==> config.mk <==
export PLATFORM = ihp-sg13g2
export DESIGN_NAME = rf_sb
export DESIGN_NICKNAME = d
export VERILOG_FILES = /design/src/rtl/rf_sb.sv
export SDC_FILE = /design/constraint.sdc
export NUM_CORES = 1
export LEC_CHECK = 0
export BUFFER_PORTS_ARGS = -buffer_cell sg13g2_buf_4
export CAP_MARGIN = 40
export CORE_UTILIZATION = 49
export CTS_CLUSTER_DIAMETER = 60
export CTS_CLUSTER_SIZE = 4
export DETAILED_ROUTE_END_ITERATION = 10
export GPL_TIMING_DRIVEN = 0
export PLACE_DENSITY_LB_ADDON = 0.25
export SLEW_MARGIN = 0
export SYNTH_ARGS = -nofsm -noshare
export SYNTH_HDL_FRONTEND = slang
export SYNTH_SLANG_ARGS = --single-unit
==> constraint.sdc <==
create_clock -name clk -period 1.7 [get_ports clk]
set_input_delay 0.17 -clock clk [delete_from_list [all_inputs] [get_ports clk]]
set_output_delay 0.17 -clock clk [all_outputs]
set_load 0.02 [all_outputs]
==> src/rtl/rf_sb.sv <==
// rf_sb: register file with a per-register busy scoreboard.
// Ports: clk/rst, two combinational read ports, one write port, and a reserve port.
//   Outputs: read data and busy per read port, registered busy count, sticky err.
module rf_sb #(
  parameter int WIDTH   = 16,
  parameter int ADDR_W  = 3,
  parameter int BYPASS  = 1,
  parameter int ZERO_R0 = 0
) (
  input  logic              clk,
  input  logic              rst,
  input  logic [ADDR_W-1:0] read1regsel,
  input  logic [ADDR_W-1:0] read2regsel,
  input  logic [ADDR_W-1:0] writeregsel,
  input  logic [WIDTH-1:0]  writedata,
  input  logic              write,
  input  logic              reserve,
  input  logic [ADDR_W-1:0] reserveregsel,
  output logic [WIDTH-1:0]  read1data,
  output logic [WIDTH-1:0]  read2data,
  output logic              busy1,
  output logic              busy2,
  output logic [ADDR_W:0]   busy_cnt,
  output logic              err
);

  localparam int DEPTH = 1 << ADDR_W;
  localparam logic [ADDR_W:0] CNT_ONE = 1;

  logic [WIDTH-1:0] regs [DEPTH];
  logic [DEPTH-1:0] busy;
  logic [DEPTH-1:0] busy_nxt;

  logic wr_ok;
  logic r0_res;
  logic rs_ok;
  logic same;
  logic z1;
  logic z2;
  logic byp1;
  logic byp2;
  logic set_evt;
  logic clr_evt;
  logic err_evt;

  // Register 0 is hard-wired to zero when ZERO_R0 is set.
  assign wr_ok  = write && !(ZERO_R0 != 0 && writeregsel == '0);
  assign r0_res = reserve && ZERO_R0 != 0 && reserveregsel == '0;
  assign rs_ok  = reserve && !r0_res;
  assign same   = writeregsel == reserveregsel;

  assign z1   = ZERO_R0 != 0 && read1regsel == '0;
  assign z2   = ZERO_R0 != 0 && read2regsel == '0;
  assign byp1 = BYPASS != 0 && wr_ok && writeregsel == read1regsel;
  assign byp2 = BYPASS != 0 && wr_ok && writeregsel == read2regsel;

  always_comb begin
    read1data = '0;
    read2data = '0;
    if (byp1) read1data = writedata;
    else if (!z1) read1data = regs[read1regsel];
    if (byp2) read2data = writedata;
    else if (!z2) read2data = regs[read2regsel];
  end

  // A forwarded write resolves the pending operand this cycle.
  assign busy1 = !byp1 && !z1 && busy[read1regsel];
  assign busy2 = !byp2 && !z2 && busy[read2regsel];

  // Reservation is applied after the clear so a same-register pair ends busy.
  always_comb begin
    busy_nxt = busy;
    if (wr_ok) busy_nxt[writeregsel] = 1'b0;
    if (rs_ok) busy_nxt[reserveregsel] = 1'b1;
  end

  assign set_evt = rs_ok && !busy[reserveregsel];
  assign clr_evt = wr_ok && busy[writeregsel] && !(rs_ok && same);
  assign err_evt = (rs_ok && busy[reserveregsel] && !(wr_ok && same))
                 || r0_res;

  always_ff @(posedge clk) begin
    if (rst) begin
      for (int i = 0; i < DEPTH; i++) regs[i] <= '0;
      busy     <= '0;
      busy_cnt <= '0;
      err      <= 1'b0;
    end else begin
      if (wr_ok) regs[writeregsel] <= writedata;
      busy <= busy_nxt;
      if (set_evt && !clr_evt) busy_cnt <= busy_cnt + CNT_ONE;
      else if (clr_evt && !set_evt) busy_cnt <= busy_cnt - CNT_ONE;
      if (err_evt) err <= 1'b1;
    end
  end

endmodule

==> results.py, run 1 <==
metrics = {
    "status": {
        "run_status": "complete, but fails checks",
        "violations": "max-fanout violations",
    },
    "clock_network": {
        "cts_setup_buffers": 0,
        "numCtsBuffers": 49,
        "cts_tree": "done",
        "cts.reportedPaths.clkPinSlew_ns": 0.03,
        "clkLatencyLatePin_ns": 0.37,
        "cts_sinks": 141,
        "clockRootBuffer": "sg13g2_buf_8",
        "htree_num_levels": 5,
        "max-clock-path-buffers": 3,
    },
    "drt": {
        "metal4_wirelength_mm": 1.573,
        "viasPerCell": 6.111,
        "totalWireLength_mm": 34.15,
        "detail_route.wirelength.metal2_mm": 17.58,
        "drc": 0,
        "routed_wire_length_per_instance_um": 31.08,
        "vias": 6716,
        "wl_metal3_mm": 15.00,
        "drt_iter0_drc": 433,
        "post_route_ant_nets": 0,
        "dr.pass1.iters": 5,
    },
    "synth": {
        "synthSimpleGateAreaFrac_pct": 7.255,
        "post-synth-top-count-cell": "sg13g2_dfrbpq_1",
        "post_synth_num_cell_types": 32,
        "synth_ff_type": "sg13g2_dfrbpq_1",
        "synth-compound-area-share_pct": 15.13,
        "synth.yosys.seq_area_share_pct": 47.13,
        "yosys_warnings": 1,
        "synth.top_cells.by_count": "141 x sg13g2_dfrbpq_1, 133 x sg13g2_inv_1, 129 x sg13g2_a22oi_1",
        "synth-xor-area-share_pct": 1.089,
        "yosys_register_bits": 141,
        "syn_inst": 789,
        "main_combinational_cell_family_by_area_after_synthesis": "multiplexers",
        "synth_area_mm2": 0.01466,
        "share_of_the_synthesized_area_in_the_top_cell_type_pct": 47.13,
        "synth_area_leaders": "sg13g2_dfrbpq_1 47%, sg13g2_mux4_1 18%, sg13g2_a22oi_1 9.5%, sg13g2_inv_1 4.9%, sg13g2_a21oi_1 4.4%",
        "synth_area_per_cell_um2": 18.58,
        "yosys-mux-area-fraction_pct": 19.42,
        "netlist.top_cell.by_area": "sg13g2_dfrbpq_1",
    },
    "timing": {
        "postLayoutSetupSlackWorst_ns": 0.08391,
        "relSlewSlack_pct": 81.95,
        "finalMaxSlewViolations": 0,
        "clock_skew_ns": 0.001726,
        "worst_slew_pin_slew_ns": 0.4526,
        "final_min_period_over_clock_period_pct": 95.06,
        "fmax_mhz": 618.8,
        "tns_ns": 0,
        "unrepaired_setup_endpoints_after_global_routing": "false",
        "fanout_violations": 1,
        "finalHoldViolCount": 0,
        "layout_min_cycle_time_ns": 1.616,
        "timing.final.setup_violations": 0,
    },
    "pwr": {
        "pwr-share-seq_pct": 48.9,
        "total_switching_power_w": 0.001700,
        "powerDensity_mw_per_mm2": 514.9,
        "maximum_vdd_drop_mv": 8.559,
        "switching_share_pct": 17.91,
        "clock_power_share_pct": 42.7,
        "internal_power_w": 0.007789,
        "cellLeakagePower_nw": 790.5,
        "comb_power_share_pct": 8.5,
    },
    "place": {
        "port_buffers": 43,
        "placedCellCount": 1033,
        "dp.final_hpwl_mm": 26.05,
        "place.gp.congestion": 0.5183,
        "place_ws_ns": -0.1157,
        "placedInstanceArea_mm2": 0.01674,
    },
    "floorplan": {
        "fp-row-count": 45,
        "floorplan.io_pins": 71,
        "floorplan_core_area_mm2": 0.02931,
        "full_die_area_mm2": 0.04325,
        "start_util_pct": 50.02,
        "die_height_um": 208.0,
        "die_x_um": 208.0,
        "tapcell.inserted": 0,
    },
    "flow_run": {
        "number_of_maximum_capacitance_constraint_violations": 0,
    },
    "grt": {
        "grt_start_max_net_pins": 17,
        "grt.total_usage_pct": 10.80,
        "gr-total-overflow": 0,
        "first_global_vias": 7079,
        "grt_first_pass_wirelength_mm": 51.65,
        "antenna_found_initial": 0,
    },
    "critical_path": {
        "worst-path-max-fanout": 8,
        "crit_chain": "buf_2 > buf_2 > buf_2 > mux4_1 > nor2b_1 > a21oi_1 > a21oi_1 > buf_4",
        "worst-endpoint-arrival_ns": 1.45,
        "cp_num_buf_inv": 4,
        "crit_slowest_cell": "sg13g2_buf_2",
        "cpLargestDelayFamily": "buffers and inverters",
        "cp-start-kind": "input pin",
        "setup.worst_path.class": "in2out",
        "critical_path_required_ns": 1.53,
        "critical_path.max_stage_delay_ns": 0.23,
        "end_kind": "primary output",
        "critPathMostFrequentCell": "sg13g2_buf_2",
    },
    "cells_and_area": {
        "utilization_pct": 62.87,
        "layoutNonFillerInstCount": 1099,
        "stdcell_area_mm2": 0.01843,
        "layout.nets": 1120,
        "synthToLayoutAreaGrowth_pct": 25.71,
        "drive_above_1_share_pct": 14.01,
        "n_antenna_cell": 0,
        "n_fill_cell": 1486,
    },
    "min_path": {
        "hold_class": "in2reg",
    },
}
## per-layer routing
| layer | vias to the layer above | GRT usage [%] | part of all wire [%] |
|---|---|---|---|
| Metal5 | - | 0 | 0 |
| Metal3 | 222 | 16.99 | 44 |
| Metal1 | 3432 | - | - |
| Metal4 | 0 | 0.3484 | 4.6 |
| Metal2 | 3062 | 26.87 | 51 |
## flip-flops by register name (all words and copies together), names as in the netlist
signal	flops
regs	128
busy_cnt	4
err	1
busy	8
## final cells by class
cell class / count / area, um2 / area share, %
tie cells: 141 / 1023 / 5.553
flip-flops and latches: 141 / 6907 / 37.48
clock buffers: 49 / 1504 / 8.162
clock inverters: 13 / 70.76 / 0.3840
repair buffers: 108 / 1159 / 6.291
plain buffers: 83 / 731.2 / 3.968
inverters: 133 / 723.9 / 3.928
multi-input cells: 431 / 6309 / 34.23
## timing repair
action	in CTS	in global routing
hold buffers	3	1
setup endpoints to repair	24	26
resized for setup	10	7
hold endpoints to repair	4	1
## per-stage QoR
step,power (W),hold slack [ns]
finish,0.009490,0.02034
global route,0.009732,0.002549
CTS,0.009492,0.001677
detailed placement,0.005454,0.2787
global placement,0.005414,0.2745
floorplan,0.005192,0.2892
## worst min-delay path, stage by stage
cell,delay [ns]
sg13g2_buf_1,0.08
sg13g2_a22oi_1,0.07
sg13g2_inv_1,0.03
## cells in the final DEF (no fill, tap or decap), types with 3 or more instances in the layout
cell type	Yosys	final
sg13g2_nor2_1	41	41
sg13g2_xnor2_1	8	8
sg13g2_nor3_1	3	3
sg13g2_buf_2	32	44
sg13g2_nand2_1	14	14
sg13g2_buf_8	1	34
sg13g2_mux4_1	69	69
sg13g2_buf_1	47	95
sg13g2_mux2_1	12	12
sg13g2_and2_1	13	13
sg13g2_o21ai_1	8	8
sg13g2_xor2_1	3	3
sg13g2_inv_1	133	146
sg13g2_buf_16	1	17
sg13g2_tiehi	1	141
sg13g2_nand2b_1	3	3
sg13g2_dlygate4sd3_1	0	4
sg13g2_a22oi_1	129	129
sg13g2_a21oi_1	71	68
sg13g2_nor2b_1	38	38
sg13g2_dfrbpq_1	141	141
sg13g2_a21oi_2	5	8
sg13g2_buf_4	2	46
## cells by family (layout without fill, tap and decap cells)
kind of cell	after synthesis	count (layout)
multiplexers	81	81
XOR/XNOR	11	11
buffers and inverters	216	386
AND/OR/NAND/NOR	124	124
other	1	141
AO/OA/AOI/OAI	215	215
flip-flops	141	141
## power by group through the flow
stage                     combinational [W]  sequential, W  clock [W]
final                              0.000802        0.00464    0.00405
after global routing               0.000857        0.00464    0.00423
after global placement             0.000745        0.00467          0
after CTS                          0.000792        0.00464    0.00406
after detailed placement           0.000783        0.00467          0
after floorplan                    0.000530        0.00466          0
## final timing paths
path | startpoint | slack [ns] | depth (start not counted) | end
max | read1regsel[2] | 0.08 | 8 | read1data[5]
min | writedata[8] | 0.02 | 3 | regs[3][8]
max reg2reg | busy[7] | 0.46 | 7 | busy_cnt[3]
min reg2reg | err | 0.28 | 2 | err
No activity file was read; power rests on OpenSTA's default activity.
==> inputs of run 2 (changes only) <==
==> constraint.sdc (replaced) <==
create_clock -name clk -period 1.7 [get_ports clk]
set_input_delay 0.34 -clock clk [delete_from_list [all_inputs] [get_ports clk]]
set_output_delay 0.34 -clock clk [all_outputs]
set_load 0.02 [all_outputs]
==> results.py, run 2 (synthesized netlist as in run 1, its figures left out) <==
metrics = {
    "status": {
        "run_status": "complete, but fails checks",
        "violations": "max-fanout violations",
    },
    "drt": {
        "drc": 0,
        "routed_wire_length_per_instance_um": 31.61,
        "viasPerCell": 6.179,
        "dr.pass1.iters": 5,
        "totalWireLength_mm": 34.71,
        "drt_iter0_drc": 499,
        "post_route_ant_nets": 0,
        "vias": 6785,
    },
    "critical_path": {
        "worstReg2RegStart": "busy[6]",
        "critPathMostFrequentCell": "sg13g2_buf_8",
        "cp_num_buf_inv": 6,
        "cpLargestDelayFamily": "buffers and inverters",
        "crit_chain": "buf_8 > buf_4 > xnor2_1 > nand4_1 > buf_2 > buf_2 > buf_8 > a21oi_2 > buf_8",
        "worst-path-max-fanout": 8,
        "crit_slowest_cell": "sg13g2_buf_2",
        "worst_setup_path_startpoint": "writeregsel[0]",
        "critical_path_required_ns": 1.36,
        "critical_path.max_stage_delay_ns": 0.13,
        "end_kind": "primary output",
        "worst-endpoint-arrival_ns": 1.32,
        "setup.worst_path.class": "in2out",
        "cp-start-kind": "input pin",
    },
    "floorplan": {
        "fp-row-count": 45,
        "floorplan.io_pins": 71,
        "die_height_um": 208.0,
        "full_die_area_mm2": 0.04325,
        "die_x_um": 208.0,
        "floorplan_core_area_mm2": 0.02931,
        "tapcell.inserted": 0,
        "start_util_pct": 50.02,
    },
    "clock_network": {
        "max-clock-path-buffers": 3,
        "numCtsBuffers": 49,
        "cts_tree": "done",
        "clkLatencyLatePin_ns": 0.37,
        "cts_sinks": 141,
        "clockRootBuffer": "sg13g2_buf_8",
        "htree_num_levels": 5,
        "cts.reportedPaths.clkPinSlew_ns": 0.02,
    },
    "pwr": {
        "maximum_vdd_drop_mv": 17.23,
        "powerDensity_mw_per_mm2": 503.1,
        "post-layout-total-power_w": 0.009559,
        "cellLeakagePower_nw": 773.2,
    },
    "cells_and_area": {
        "synthToLayoutAreaGrowth_pct": 29.60,
        "layout_commonest_cell": "sg13g2_inv_1",
        "final_cell_mix": "146 x sg13g2_inv_1, 141 x sg13g2_dfrbpq_1, 141 x sg13g2_tiehi",
        "n_antenna_cell": 0,
        "top_regs": "regs: 128 flops, busy: 8 flops, busy_cnt: 4 flops",
        "drive_above_1_share_pct": 19.03,
        "largest_reg_flops": 128,
        "layout.nets": 1119,
        "layoutNonFillerInstCount": 1098,
        "register_bank_with_the_most_flops": "regs",
        "multi_input_comb_area_mm2": 0.006465,
        "register_area_mm2": 0.006907,
        "n_fill_cell": 1441,
    },
    "min_path": {
        "min-delay-start": "writedata[14]",
        "hold_class": "in2reg",
    },
    "grt": {
        "grt_start_max_net_pins": 17,
        "first_global_vias": 7070,
        "gr-total-overflow": 0,
        "antenna_found_initial": 0,
        "grt_first_pass_wirelength_mm": 51.90,
        "grt.total_usage_pct": 10.86,
    },
    "timing": {
        "finalMaxSlewViolations": 0,
        "worst_slew_pin_slew_ns": 0.4433,
        "fin_hold_ws_ns": 0.1754,
        "relSlewSlack_pct": 82.32,
        "finalHoldViolCount": 0,
        "layout_min_cycle_time_ns": 1.659,
        "fmax_mhz": 602.7,
        "fanout_violations": 1,
        "clock_skew_ns": 0.002168,
        "final_min_period_over_clock_period_pct": 97.59,
        "timing.final.setup_violations": 0,
    },
    "place": {
        "port_buffers": 43,
        "place.gp.congestion": 0.5183,
        "placedCellCount": 1033,
        "dp.final_hpwl_mm": 26.05,
    },
    "flow_run": {
        "number_of_maximum_capacitance_constraint_violations": 0,
    },
}
[run 2: cell count changes in the layout (fill, tap and decap cells not counted)]
cell,before,now
sg13g2_dlygate4sd3_1,4,0
sg13g2_nor2_1,41,28
sg13g2_buf_8,34,61
sg13g2_nor2_2,1,14
sg13g2_a21oi_1,68,48
sg13g2_buf_2,44,34
sg13g2_a21oi_2,8,28
sg13g2_buf_4,46,51
sg13g2_buf_1,95,76
[run 2: worst paths after layout]
kind / to / slack (ns) / depth (start not counted)
worst min-delay path: regs[3][14] / 0.18 / 3
worst max-delay path: read2data[4] / 0.04 / 9
worst max register to register: busy_cnt[2] / 0.45 / 7
worst min register to register: err / 0.28 / 2
[run 2: report_power, final]
part,internal [W],switching (W)
logic,0.000433,0.000436
registers,0.00459,0.0000418
clock network,0.00281,0.00124
[run 2: area by class of cell]
cell class | count | area share, %
multi-input combinational | 431 | 34.02
clock inverter | 13 | 0.3724
clock buffer | 49 | 7.916
buffer | 82 | 4.698
timing repair buffer | 108 | 7.439
inverter | 133 | 3.810
sequential | 141 | 36.35
tie | 141 | 5.386
[run 2: per-stage QoR]
stage	setup slack [ns]	util [%]	setup TNS [ns]	cell area [um2]
2_1_floorplan	0.1033	-	0	15680
3_3_place_gp	-0.2123	55.61	-4.668	16300
3_5_place_dp	-0.4557	57.12	-23.74	16740
4_1_cts	-0.009499	63.98	-0.03823	18750
5_1_grt	-0.009747	64.82	-0.01155	19000
6_report	0.04089	64.82	0	19000
[run 2: layer usage]
layer	routed length [um]	up-vias	track usage, %
Metal1	-	3433	-
Metal2	18070	3125	27.03
Metal3	15140	227	17.00
Metal4	1499	0	0.4202
Metal5	0	-	0
[run 2: tightest hold or removal path, cell delays in order]
cell and delay, ns:
sg13g2_buf_1 0.07, sg13g2_a22oi_1 0.06, sg13g2_inv_1 0.03
[run 2: timing repair]
action,4_1_cts,5_1_grt
setup buffers,1,3
endpoints found under the setup margin,33,29
gates resized for setup,86,44
pin swaps,2,4
hold buffers,0,0
endpoints found under the hold margin,0,0
==> inputs of run 3 (changes only) <==
--- a/config.mk
+++ b/config.mk
@@ -8,11 +8,12 @@
 export BUFFER_PORTS_ARGS = -buffer_cell sg13g2_buf_4
 export CAP_MARGIN = 40
 export CORE_UTILIZATION = 49
+export CTS_BUF_LIST = sg13g2_buf_8
 export CTS_CLUSTER_DIAMETER = 60
 export CTS_CLUSTER_SIZE = 4
 export DETAILED_ROUTE_END_ITERATION = 10
 export GPL_TIMING_DRIVEN = 0
-export PLACE_DENSITY_LB_ADDON = 0.25
+export PLACE_DENSITY = 0.69
 export SLEW_MARGIN = 0
 export SYNTH_ARGS = -nofsm -noshare
 export SYNTH_HDL_FRONTEND = slang
==> results.py, run 3 (synthesized netlist as in run 1, its figures left out) <==
metrics = {
    "status": {
        "run_status": "complete, but fails checks",
        "violations": "max-fanout violations",
    },
    "cells_and_area": {
        "multi_input_comb_area_mm2": 0.006492,
        "largest_reg_flops": 128,
        "layout.nets": 1118,
        "register_bank_with_the_most_flops": "regs",
        "layout_commonest_cell": "sg13g2_inv_1",
        "register_area_mm2": 0.006907,
        "stdcell_area_mm2": 0.01874,
        "final_cell_mix": "146 x sg13g2_inv_1, 141 x sg13g2_dfrbpq_1, 141 x sg13g2_tiehi",
        "synthToLayoutAreaGrowth_pct": 27.81,
        "n_fill_cell": 1459,
        "drive_above_1_share_pct": 19.60,
        "top_regs": "regs: 128 flops, busy: 8 flops, busy_cnt: 4 flops",
        "n_antenna_cell": 0,
        "layoutNonFillerInstCount": 1097,
    },
    "drt": {
        "totalWireLength_mm": 35.29,
        "drt_iter0_drc": 461,
        "detail_route.wirelength.metal2_mm": 18.14,
        "viasPerCell": 6.307,
        "vias": 6919,
        "drc": 0,
        "routed_wire_length_per_instance_um": 32.17,
        "wl_metal3_mm": 15.56,
        "metal4_wirelength_mm": 1.576,
        "dr.pass1.iters": 5,
        "post_route_ant_nets": 0,
    },
    "place": {
        "place_ws_ns": -0.4711,
        "port_buffers": 43,
        "placedCellCount": 1033,
        "dp.final_hpwl_mm": 26.22,
        "place.gp.congestion": 0.4754,
        "placedInstanceArea_mm2": 0.01674,
    },
    "min_path": {
        "min-delay-start": "writedata[12]",
        "hold_class": "in2reg",
        "whs_endpoint": "regs[2][12]",
        "hold_depth": 3,
    },
    "timing": {
        "timing.final.setup_violations": 0,
        "finalMaxSlewViolations": 0,
        "finalHoldViolCount": 0,
        "fmax_mhz": 603.6,
        "layout_min_cycle_time_ns": 1.657,
        "relSlewSlack_pct": 78.28,
        "worst_slew_pin_slew_ns": 0.5445,
        "postLayoutSetupSlackWorst_ns": 0.04317,
        "fin_hold_ws_ns": 0.2394,
        "final_min_period_over_clock_period_pct": 97.46,
        "fanout_violations": 1,
        "clock_skew_ns": 0.005540,
    },
    "critical_path": {
        "crit_chain": "buf_4 > buf_1 > buf_4 > mux4_1 > a21oi_1 > a21oi_2 > buf_8",
        "critPathMostFrequentCell": "sg13g2_buf_4",
        "critical_path.max_stage_delay_ns": 0.20,
        "worstReg2RegEnd": "busy_cnt[2]",
        "ff2ff_setup_slack_ns": 0.42,
        "critical_path_required_ns": 1.36,
        "crit_slowest_cell": "sg13g2_mux4_1",
        "end_kind": "primary output",
        "setup.worst_path.class": "in2out",
        "worst-endpoint-arrival_ns": 1.32,
        "worst-path-max-fanout": 8,
        "cp-start-kind": "input pin",
        "timing.reg2reg.worst_path_depth": 7,
        "worstReg2RegStart": "busy[6]",
    },
    "clock_network": {
        "numCtsBuffers": 49,
        "max-clock-path-buffers": 3,
        "clkLatencyLatePin_ns": 0.31,
        "clockRootBuffer": "sg13g2_buf_8",
        "cts_sinks": 141,
        "htree_num_levels": 5,
        "cts.reportedPaths.clkPinSlew_ns": 0.02,
        "cts_tree": "done",
    },
    "pwr": {
        "post-layout-total-power_w": 0.008793,
        "cellLeakagePower_nw": 784.3,
        "maximum_vdd_drop_mv": 5.766,
        "powerDensity_mw_per_mm2": 469.3,
    },
    "floorplan": {
        "die_height_um": 208.0,
        "floorplan.io_pins": 71,
        "die_x_um": 208.0,
        "floorplan_core_area_mm2": 0.02931,
        "fp-row-count": 45,
        "tapcell.inserted": 0,
        "start_util_pct": 50.02,
        "full_die_area_mm2": 0.04325,
    },
    "flow_run": {
        "number_of_maximum_capacitance_constraint_violations": 0,
    },
    "grt": {
        "first_global_vias": 6867,
        "grt_first_pass_wirelength_mm": 51.96,
        "gr-total-overflow": 0,
        "grt_start_max_net_pins": 17,
        "antenna_found_initial": 0,
        "grt.total_usage_pct": 10.93,
    },
}
[run 3: cell types whose count changed in the layout (fill, tap and decap cells not counted), sizes merged]
| cell | change |
|---|---|
| buf | -1 |
[run 3: worst max-delay path by stage]
stage,from,end
after floorplan,read2regsel[2],read2data[10]
after global placement,read2regsel[2],read2data[5]
after detailed placement,read2regsel[2],read2data[5]
after CTS,writeregsel[1],read2data[4]
after global routing,read1regsel[0],read1data[14]
final,read1regsel[0],read1data[14]
[run 3: cell type report]
cell class	count	area share [%]
sequential	141	36.86
multi-input combinational	431	34.65
tie	141	5.461
clock inverter	13	0.3777
clock buffer	49	6.168
buffer	82	5.055
timing repair buffer	107	7.563
inverter	133	3.864
[run 3: power breakdown]
group	internal [W]	total, W	switching [W]
Sequential	0.00459	0.00464	0.0000413
Clock	0.00213	0.00328	0.00115
Combinational	0.000439	0.000879	0.000440
[run 3: critical path, delay by kind of cell]
kind            cells  cell delay, ns
buf+inv             4            0.54
compound gates      2            0.24
mux                 1            0.20
[run 3: through the flow]
step,setup TNS (ns),utilization (%)
2_1_floorplan,0,-
3_3_place_gp,-4.358,55.61
3_5_place_dp,-25.35,57.12
4_1_cts,0,63.25
5_1_grt,-0.01127,63.92
6_report,0,63.92
[run 3: per-layer routing]
metal / share of wire (%) / up-vias / GRT usage [%]
Metal5: 0.020 / - / 0
Metal4: 4.5 / 2 / 0.2357
Metal3: 44 / 236 / 17.06
Metal2: 51 / 3250 / 27.51
Metal1: - / 3431 / -
[run 3: what timing repair did]
action                     CTS  global route
setup buffers                1             2
gates resized for setup    108            34
hold buffers                 0             0
setup endpoints to repair   34            31
pin swaps                    3             4
